<file path="config.mk">
export PLATFORM = asap7
export DESIGN_NAME = lcd_bus_sched
export DESIGN_NICKNAME = d
export VERILOG_FILES = /design/src/rtl/lcd_pkg.sv /design/src/rtl/lcd_rr_arb.sv /design/src/rtl/lcd_bus_sched.sv
export SDC_FILE = /design/constraint.sdc
export NUM_CORES = 1
export LEC_CHECK = 0
export BUFFER_PORTS_ARGS = -buffer_cell BUFx2_ASAP7_75t_R
export CORE_MARGIN = 1
export CORE_UTILIZATION = 40
export CORNER = BC
export CTS_BUF_LIST = BUFx4_ASAP7_75t_R BUFx8_ASAP7_75t_R
export DETAILED_ROUTE_END_ITERATION = 12
export SLEW_MARGIN = 20
export SYNTH_ARGS = -nofsm -noshare
export SYNTH_HDL_FRONTEND = slang
export SYNTH_SLANG_ARGS = --single-unit
</file>
<file path="constraint.sdc">
# times in ps, capacitances in fF
create_clock -name clk -period 290 [get_ports clk]
set_input_delay 58 -clock clk [delete_from_list [all_inputs] [get_ports clk]]
set_output_delay 58 -clock clk [all_outputs]
set_load 0.5 [all_outputs]
</file>
<file path="src/rtl/lcd_pkg.sv">
// Shared types and constants for the LCD1602 bus scheduler.
// Includes the state encoding, command codes, power-up init table and counter width.
package lcd_pkg;

  typedef enum logic [2:0] {
    ST_POR_WAIT,
    ST_INIT_ISSUE,
    ST_IDLE,
    ST_SETUP,
    ST_PULSE,
    ST_HOLD,
    ST_EXEC
  } lcd_state_e;

  localparam int CNT_W = 24;

  localparam logic [7:0] CMD_CLEAR = 8'h01;
  localparam logic [7:0] CMD_HOME  = 8'h02;

  // Entry 0 is sent first: function set, display on, entry mode, clear.
  localparam int INIT_LEN = 4;
  localparam logic [INIT_LEN-1:0][7:0] INIT_TAB = {8'h01, 8'h06, 8'h0C, 8'h38};

  // A phase of n cycles loads n-1; a zero count still lasts one cycle.
  function automatic logic [CNT_W-1:0] cyc_load(input int unsigned n);
    return (n == 0) ? '0 : CNT_W'(n - 1);
  endfunction

  // Clear and home (0x02/0x03) need the long execution wait.
  function automatic logic is_long_cmd(input logic rs, input logic [7:0] data);
    return !rs && ((data == CMD_CLEAR) || (data[7:1] == CMD_HOME[7:1]));
  endfunction

endpackage

</file>
<file path="src/rtl/lcd_rr_arb.sv">
// Two-request round-robin arbiter; grant is one-hot (or zero when nothing is valid).
// The priority pointer only moves when the granted request is actually accepted.
module lcd_rr_arb (
  input  logic       clk,
  input  logic       rst_n,
  input  logic [1:0] valid,
  input  logic       advance,
  output logic [1:0] grant
);

  logic ptr;  // 0 favours request 0, 1 favours request 1

  always_comb begin
    grant = valid;
    if (valid == 2'b11) begin
      grant = ptr ? 2'b10 : 2'b01;
    end
  end

  always_ff @(posedge clk or negedge rst_n) begin
    if (!rst_n) begin
      ptr <= 1'b0;
    end else if (advance) begin
      ptr <= grant[0];
    end
  end

endmodule

</file>
<file path="src/rtl/lcd_bus_sched.sv">
// HD44780 8-bit bus sequencer: arbitrates two byte requesters and times rs/dat/en.
// Define LCD_INIT_SEQ_EN to add the power-on wait and the built-in init command sequence.
module lcd_bus_sched
  import lcd_pkg::*;
#(
  parameter int unsigned SETUP_CYC = 4,
  parameter int unsigned PULSE_CYC = 24,
  parameter int unsigned HOLD_CYC  = 4,
  parameter int unsigned EXEC_CYC  = 2000,
  parameter int unsigned LONG_CYC  = 80000,
  parameter int unsigned POR_CYC   = 2000000
) (
  input  logic       clk,
  input  logic       rst_n,
  input  logic       req0_valid,
  input  logic       req0_rs,
  input  logic [7:0] req0_data,
  output logic       req0_ready,
  input  logic       req1_valid,
  input  logic       req1_rs,
  input  logic [7:0] req1_data,
  output logic       req1_ready,
  output logic       lcd_rs,
  output logic       lcd_en,
  output logic [7:0] lcd_dat,
  output logic       busy,
  output logic       init_done
);

  localparam logic [CNT_W-1:0] SETUP_LD = cyc_load(SETUP_CYC);
  localparam logic [CNT_W-1:0] PULSE_LD = cyc_load(PULSE_CYC);
  localparam logic [CNT_W-1:0] HOLD_LD  = cyc_load(HOLD_CYC);
  localparam logic [CNT_W-1:0] EXEC_LD  = cyc_load(EXEC_CYC);
  localparam logic [CNT_W-1:0] LONG_LD  = cyc_load(LONG_CYC);
  localparam logic [CNT_W-1:0] CNT_ONE  = 1;

`ifdef LCD_INIT_SEQ_EN
  localparam lcd_state_e       RESET_ST = ST_POR_WAIT;
  localparam logic [CNT_W-1:0] POR_LD   = cyc_load(POR_CYC);
  logic [2:0] init_idx;
`else
  localparam lcd_state_e       RESET_ST = ST_IDLE;
`endif

  lcd_state_e       state;
  logic [CNT_W-1:0] cnt;
  logic [1:0]       grant;
  logic             accept;
  logic             sel_rs;
  logic [7:0]       sel_data;

  // Requesters are only served once the controller is up and sitting in IDLE.
  assign accept     = (state == ST_IDLE) && init_done && (req0_valid || req1_valid);
  assign req0_ready = accept && grant[0];
  assign req1_ready = accept && grant[1];
  assign busy       = (state != ST_IDLE);
  assign sel_rs     = grant[1] ? req1_rs   : req0_rs;
  assign sel_data   = grant[1] ? req1_data : req0_data;

  lcd_rr_arb u_arb (
    .clk     (clk),
    .rst_n   (rst_n),
    .valid   ({req1_valid, req0_valid}),
    .advance (accept),
    .grant   (grant)
  );

  always_ff @(posedge clk or negedge rst_n) begin
    if (!rst_n) begin
      state     <= RESET_ST;
      cnt       <= '0;
      lcd_rs    <= 1'b0;
      lcd_en    <= 1'b0;
      lcd_dat   <= 8'h00;
      init_done <= 1'b0;
`ifdef LCD_INIT_SEQ_EN
      init_idx  <= 3'd0;
`endif
    end else begin
`ifndef LCD_INIT_SEQ_EN
      init_done <= 1'b1;
`endif
      case (state)
`ifdef LCD_INIT_SEQ_EN
        // The counter leaves reset at 0, so the power-on wait counts up.
        ST_POR_WAIT: begin
          if (cnt == POR_LD) begin
            cnt   <= '0;
            state <= ST_INIT_ISSUE;
          end else begin
            cnt <= cnt + CNT_ONE;
          end
        end
        ST_INIT_ISSUE: begin
          lcd_rs   <= 1'b0;
          lcd_dat  <= INIT_TAB[init_idx[1:0]];
          init_idx <= init_idx + 3'd1;
          cnt      <= SETUP_LD;
          state    <= ST_SETUP;
        end
`endif
        ST_IDLE: begin
          if (accept) begin
            lcd_rs  <= sel_rs;
            lcd_dat <= sel_data;
            cnt     <= SETUP_LD;
            state   <= ST_SETUP;
          end
        end
        ST_SETUP: begin
          if (cnt == '0) begin
            lcd_en <= 1'b1;
            cnt    <= PULSE_LD;
            state  <= ST_PULSE;
          end else begin
            cnt <= cnt - CNT_ONE;
          end
        end
        ST_PULSE: begin
          if (cnt == '0) begin
            lcd_en <= 1'b0;
            cnt    <= HOLD_LD;
            state  <= ST_HOLD;
          end else begin
            cnt <= cnt - CNT_ONE;
          end
        end
        ST_HOLD: begin
          if (cnt == '0) begin
            cnt   <= is_long_cmd(lcd_rs, lcd_dat) ? LONG_LD : EXEC_LD;
            state <= ST_EXEC;
          end else begin
            cnt <= cnt - CNT_ONE;
          end
        end
        ST_EXEC: begin
          if (cnt == '0) begin
`ifdef LCD_INIT_SEQ_EN
            if (!init_done && (init_idx != 3'(INIT_LEN))) begin
              state <= ST_INIT_ISSUE;
            end else begin
              state     <= ST_IDLE;
              init_done <= 1'b1;
            end
`else
            state <= ST_IDLE;
`endif
          end else begin
            cnt <= cnt - CNT_ONE;
          end
        end
        default: state <= ST_IDLE;
      endcase
    end
  end

endmodule

</file>
==> results of run 1 <==
[through the flow]
step                      instances  cell area, um^2  setup slack (ps)  total power, mW  utilization (%)
after floorplan                 333             41.4              66.4             1.22                -
after global placement          433             45.3              49.2             1.36             47.2
after detailed placement        433             45.3              43.6             1.35             47.2
after CTS                       440             46.1              12.8             1.48             48.0
after global routing            440             46.1              3.85             1.53             48.0
final                           440             46.1              13.8             1.48             48.0
[state kept, by name (all words and copies together), names as in the netlist]
register   cells
lcd_rs         1
u_arb.ptr      1
state          3
lcd_dat        8
cnt           24
init_done      1
lcd_en         1
[power by group]
group	internal [mW]	switching, mW	total, mW
Clock	0.0580	0.0666	0.125
Combinational	0.401	0.493	0.894
Sequential	0.318	0.140	0.458
Total	0.777	0.699	1.48
[placed cells by master (no fill, tap or decap), types with 12 or more instances in the layout]
| master | synthesis | layout |
|---|---|---|
| INVx1 | 44 | 44 |
| OR3x1 | 14 | 14 |
| DFFASRHQNx1 | 39 | 39 |
| OA211x2 | 16 | 16 |
| BUFx2 | 8 | 35 |
| AOI21x1 | 16 | 16 |
| AND4x1 | 12 | 12 |
| NAND2x1 | 26 | 26 |
| AND2x2 | 17 | 17 |
| AO21x1 | 13 | 13 |
| TIEHIx1 | 1 | 40 |
| AND3x1 | 21 | 21 |
[layout make-up]
class	instances	area (um^2)
multi-input cells	199	21.9
repair buffers	39	2.90
clock buffers	6	0.685
fillers	527	50.0
tie cells	40	1.75
well taps	72	2.10
inverters	44	1.92
flip-flops and latches	39	14.8
clock inverters	1	0.0583
[cell families (layout without fill, tap and decap cells)]
group	count (synthesis)	count (layout)	share of synthesized area [%]
simple gates	116	116	29.2
compound gates	83	83	26.0
other cells	1	40	0.110
flops	39	39	37.3
buf+inv	55	90	7.49
[per-layer routing]
metal | global-route usage, % | vias to the layer above | part of all wire [%]
M1 | - | 1165 | -
M2 | 18.0 | 1684 | 42
M3 | 14.2 | 156 | 47
M4 | 2.27 | 19 | 8.4
M5 | 1.64 | 0 | 2.1
M6 | 0 | 0 | 0
M7 | 0 | - | 0
[critical path, cell delays in order, from the launching register on]
cell and delay, ps:
DFFASRHQNx1 70, INVx1 33, AND4x1 36, AND3x1 23, BUFx2 14
[Yosys cell counts, types with 2 or more instances]
| master | number | area, um^2 |
|---|---|---|
| AOI21x1 | 16 | 1.87 |
| AND5x1 | 3 | 0.350 |
| INVx1 | 44 | 1.92 |
| NAND3x1 | 4 | 0.642 |
| OA21x2 | 5 | 0.510 |
| BUFx2 | 8 | 0.583 |
| AOI22x1 | 9 | 1.31 |
| BUFx6f | 2 | 0.292 |
| AND3x1 | 21 | 1.84 |
| AND2x2 | 17 | 1.49 |
| OR3x1 | 14 | 1.22 |
| AO22x1 | 4 | 0.525 |
| OA211x2 | 16 | 1.87 |
| AO21x1 | 13 | 1.14 |
| AND5x2 | 3 | 0.875 |
| AND4x2 | 2 | 0.233 |
| OAI21x1 | 10 | 1.17 |
| OR4x1 | 5 | 0.510 |
| OR5x1 | 4 | 0.467 |
| NOR2x1 | 3 | 0.262 |
| AO31x2 | 4 | 0.933 |
| AND4x1 | 12 | 1.22 |
| NAND2x1 | 26 | 2.27 |
| DFFASRHQNx1 | 39 | 14.8 |
| OAI22x1 | 2 | 0.292 |
[worst max-delay path by stage]
stage	from	to	slack [ps]	cells after the start
after floorplan	cnt[9]	cnt[19]	66	5
after global placement	state[1]	cnt[6]	49	5
after detailed placement	state[1]	cnt[6]	44	5
after CTS	state[1]	req0_ready	13	4
after global routing	state[1]	req0_ready	4	4
final	state[1]	req0_ready	14	4
==> out/metrics.cfg, run 1 <==
[run_status]
outcome = completed

[drt]
drc = 0
wl_m4_um = 69
dr_total_vias = 3024
dr.pass1.iters = 4
drtIter0Drc = 77
ant_nets = 0
vias_per_cell = 6.87
wl_per_cell_um = 1.87
m3_length_um = 387
drt-total-wl_um = 821
wl_m2_um = 346

[pwr]
ir_worst_vdd_v = 0.00883
powerDensity_mw_per_mm2 = 32000
leakage_nw = 22.6

[clock_network]
cts_resized = 0
cts_buffer_depth = 2
tritoncts = built
postCtsSetupBuffers = 0
cts_max_level = 2
hold_buffers = 0
insertion_delay_ps = 43
cts_root_buf = BUFx4
clk_pin_slew_ps = 17
cts_num_sinks = 39
numCtsBuffers = 5

[floorplanning]
dieArea_um2 = 143
ios = 36
die_y_um = 12.0
initial_core_util_pct = 41.3
die_x_um = 12.0
rows = 36
fp.coreArea_um2 = 96.1

[sta]
holdWs_ps = 34.1
clock_skew_ps = 3.19
rsz0062_at_grt = false
relSlewSlack_pct = 56.1
fin_crit_ps = 276
finalSetupViolations = 0
slew_violations = 0
fmax_mhz = 3620
worstMarginPinSlew_ps = 141
hold_violations = 0
final.period_utilization_pct = 95.2
fin_setup_tns_ps = 0

[critical_path]
rrSetupSlack_ps = 41
path_max_fanout = 12
worst_setup_path_end_kind = output port
critical_path_class = register to output port
cp-start-kind = register
cp.required_ps = 232
r2r_end = cnt[6]
r2r_start = state[1]
rr_worst_depth = 5
critPathArrivalTime_ps = 218

[synth]
ys_seq_area_share_pct = 37.3
synth_cells = 294
ys_ff_latch = 39
async_reset_ff_share_pct = 100
syn_area_um2 = 39.7
avgSynthCellArea_um2 = 0.135
yosysWarnings = 1
synth_cell_types = 33
synthFlopType = DFFASRHQNx1

[cells_and_area]
layout.nets = 390
area_growth_pct = 16.1
diodes = 0
drive_gt1_share_pct = 26.1

[grt]
grt_pass1_vias = 2789
grt_start_max_net_pins = 40
grt_pass1_wl_um = 1330
grt_util_all_layers_pct = 7.36
overflow = 0

[flow_run]
max_cap_viol_count = 0

[placed_design]
place.gp.congestion = 0.584
place_hpwl_um = 622
portBuffers = 35

[min_path]
hold_class = input port to asynchronous set/reset pin

Power figures use the tool's default switching activity.
==> run 2, diff against run 1 <==
==> constraint.sdc (replaced) <==
# times in ps, capacitances in fF
create_clock -name clk -period 290 [get_ports clk]
set_input_delay 43.5 -clock clk [delete_from_list [all_inputs] [get_ports clk]]
set_output_delay 43.5 -clock clk [all_outputs]
set_load 0.5 [all_outputs]
==> run 2 against run 1 <==
Compared with the run above: routed wire length unchanged; clock skew down 0.088 ps; first-iteration DRC count down 21%; sequential power about the same; sequential share of layout area up 0.092 points; design area down 0.28%; die area unchanged; non-clock buffer count unchanged; critical path type unchanged; clock power down 10%; flip-flop and latch count unchanged; global-route usage up 0.11 points; largest cell class unchanged.
==> out/metrics.cfg, run 2 (synthesized netlist as in run 1, its figures left out) <==
[run_status]
outcome = completed

[drt]
drtIter0Drc = 61
dr_total_vias = 3057
dr.pass1.iters = 3
ant_nets = 0
wl_m2_um = 347
wl_m4_um = 69
drc = 0
drt-total-wl_um = 821
wl_per_cell_um = 1.87
vias_per_cell = 6.96
m3_length_um = 387

[sta]
setup_ws_ps = 26.0
holdWs_ps = 23.4
rsz0062_at_grt = false
fin_setup_tns_ps = 0
clock_skew_ps = 3.10
final.period_utilization_pct = 91.0
relSlewSlack_pct = 59.4
fin_crit_ps = 264
worstMarginPinSlew_ps = 130
slew_violations = 0
finalSetupViolations = 0
fmax_mhz = 3790
hold_violations = 0

[clock_network]
cts_max_level = 2
numCtsBuffers = 5
clk_pin_slew_ps = 17
cts_num_sinks = 39
cts_resized = 0
hold_buffers = 0
tritoncts = built
postCtsSetupBuffers = 0
cts_buffer_depth = 2
cts_root_buf = BUFx4
insertion_delay_ps = 42

[critical_path]
path_max_fanout = 12
r2r_end = cnt[21]
cp.required_ps = 247
cp-start-kind = register
r2r_start = state[1]
rrSetupSlack_ps = 45
critPathArrivalTime_ps = 220
worst_setup_path_end_kind = output port
startpoint = state[1]
crit_end = req0_ready
rr_worst_depth = 5
critical_path_class = register to output port

[floorplanning]
dieArea_um2 = 143
die_y_um = 12.0
die_x_um = 12.0
rows = 36
initial_core_util_pct = 41.3
fp.coreArea_um2 = 96.1
ios = 36

[grt]
overflow = 0
grt_pass1_vias = 2842
grt_pass1_wl_um = 1370
grt_util_all_layers_pct = 7.48
grt_start_max_net_pins = 40

[cells_and_area]
final_common_cell = INVx1
largest_reg_flops = 24
final_util_pct = 47.8
fill_cells = 530
drive_gt1_share_pct = 25.9
mostFrequentLayoutCells = INVx1 (44), TIEHIx1 (40), DFFASRHQNx1 (39)
regArea_um2 = 14.8
reg_top3 = cnt x24, lcd_dat x8, state x3
diodes = 0
area_growth_pct = 15.8
multiInputGateArea_um2 = 21.9
regMostFlops = cnt
layout.nets = 390

[pwr]
ir_worst_vdd_v = 0.00927
p_comb_share_pct = 61.0
powerDensity_mw_per_mm2 = 31800
leakage_nw = 22.5
p_int_mw = 0.769
sequentialPowerShare_pct = 31.3
p_clk_share_pct = 7.7
p_sw_share_pct = 47.4
p_switching_mw = 0.692

[min_path]
hold_class = input port to asynchronous set/reset pin

[placed_design]
place.gp.congestion = 0.582
portBuffers = 35
post-place-ws_ps = 50.3
place_hpwl_um = 626

[flow_run]
max_cap_viol_count = 0

run 2: cell types whose count changed in the layout (fill, tap and decap cells not counted):
cell / change
BUFx4: +1
BUFx8: -1
INVx2: -1
run 2: layout make-up:
| type | instances | area share (%) |
|---|---|---|
| Clock buffer | 6 | 1.33 |
| Inverter | 44 | 4.19 |
| Multi-Input combinational cell | 199 | 47.6 |
| Sequential cell | 39 | 32.2 |
| Tap cell | 72 | 4.57 |
| Tie cell | 40 | 3.81 |
| Timing Repair Buffer | 39 | 6.31 |
run 2: routing by layer:
layer,part of all wire (%),global-route usage (%)
M7,0,0
M6,0,0
M5,1.9,1.46
M4,8.4,2.44
M3,47,13.9
M2,42,18.9
run 2: worst min path at each step:
stage | startpoint | endpoint | slack [ps] | cells past startpoint
finish | rst_n | cnt[18] | 23 | 1
global route | req0_valid | u_arb.ptr | 25 | 3
CTS | req0_valid | u_arb.ptr | 25 | 3
detailed placement | lcd_dat[0] | lcd_dat[0] | 39 | 1
global placement | lcd_dat[1] | lcd_dat[1] | 39 | 1
floorplan | rst_n | state[1] | 18 | 0
run 2: worst max-delay path: stages (launching register included):
cell and delay [ps]:
DFFASRHQNx1 70, INVx1 18, BUFx3 22, AND4x1 31, AND3x1 23, BUFx2 14
run 2: power groups by stage:
stage / clock network, mW / registers [mW] / logic, mW
finish: 0.112 / 0.458 / 0.891
CTS: 0.114 / 0.458 / 0.893
detailed placement: 0 / 0.461 / 0.891
global placement: 0 / 0.463 / 0.888
floorplan: 0 / 0.431 / 0.789
global route: 0.120 / 0.467 / 0.940
run 2: metrics by stage:
| step | std cells | cell area [um^2] | power, mW |
|---|---|---|---|
| floorplan | 333 | 41.4 | 1.22 |
| global placement | 433 | 45.3 | 1.35 |
| global route | 439 | 46.0 | 1.53 |
| CTS | 439 | 46.0 | 1.46 |
| finish | 439 | 46.0 | 1.46 |
| detailed placement | 433 | 45.3 | 1.35 |
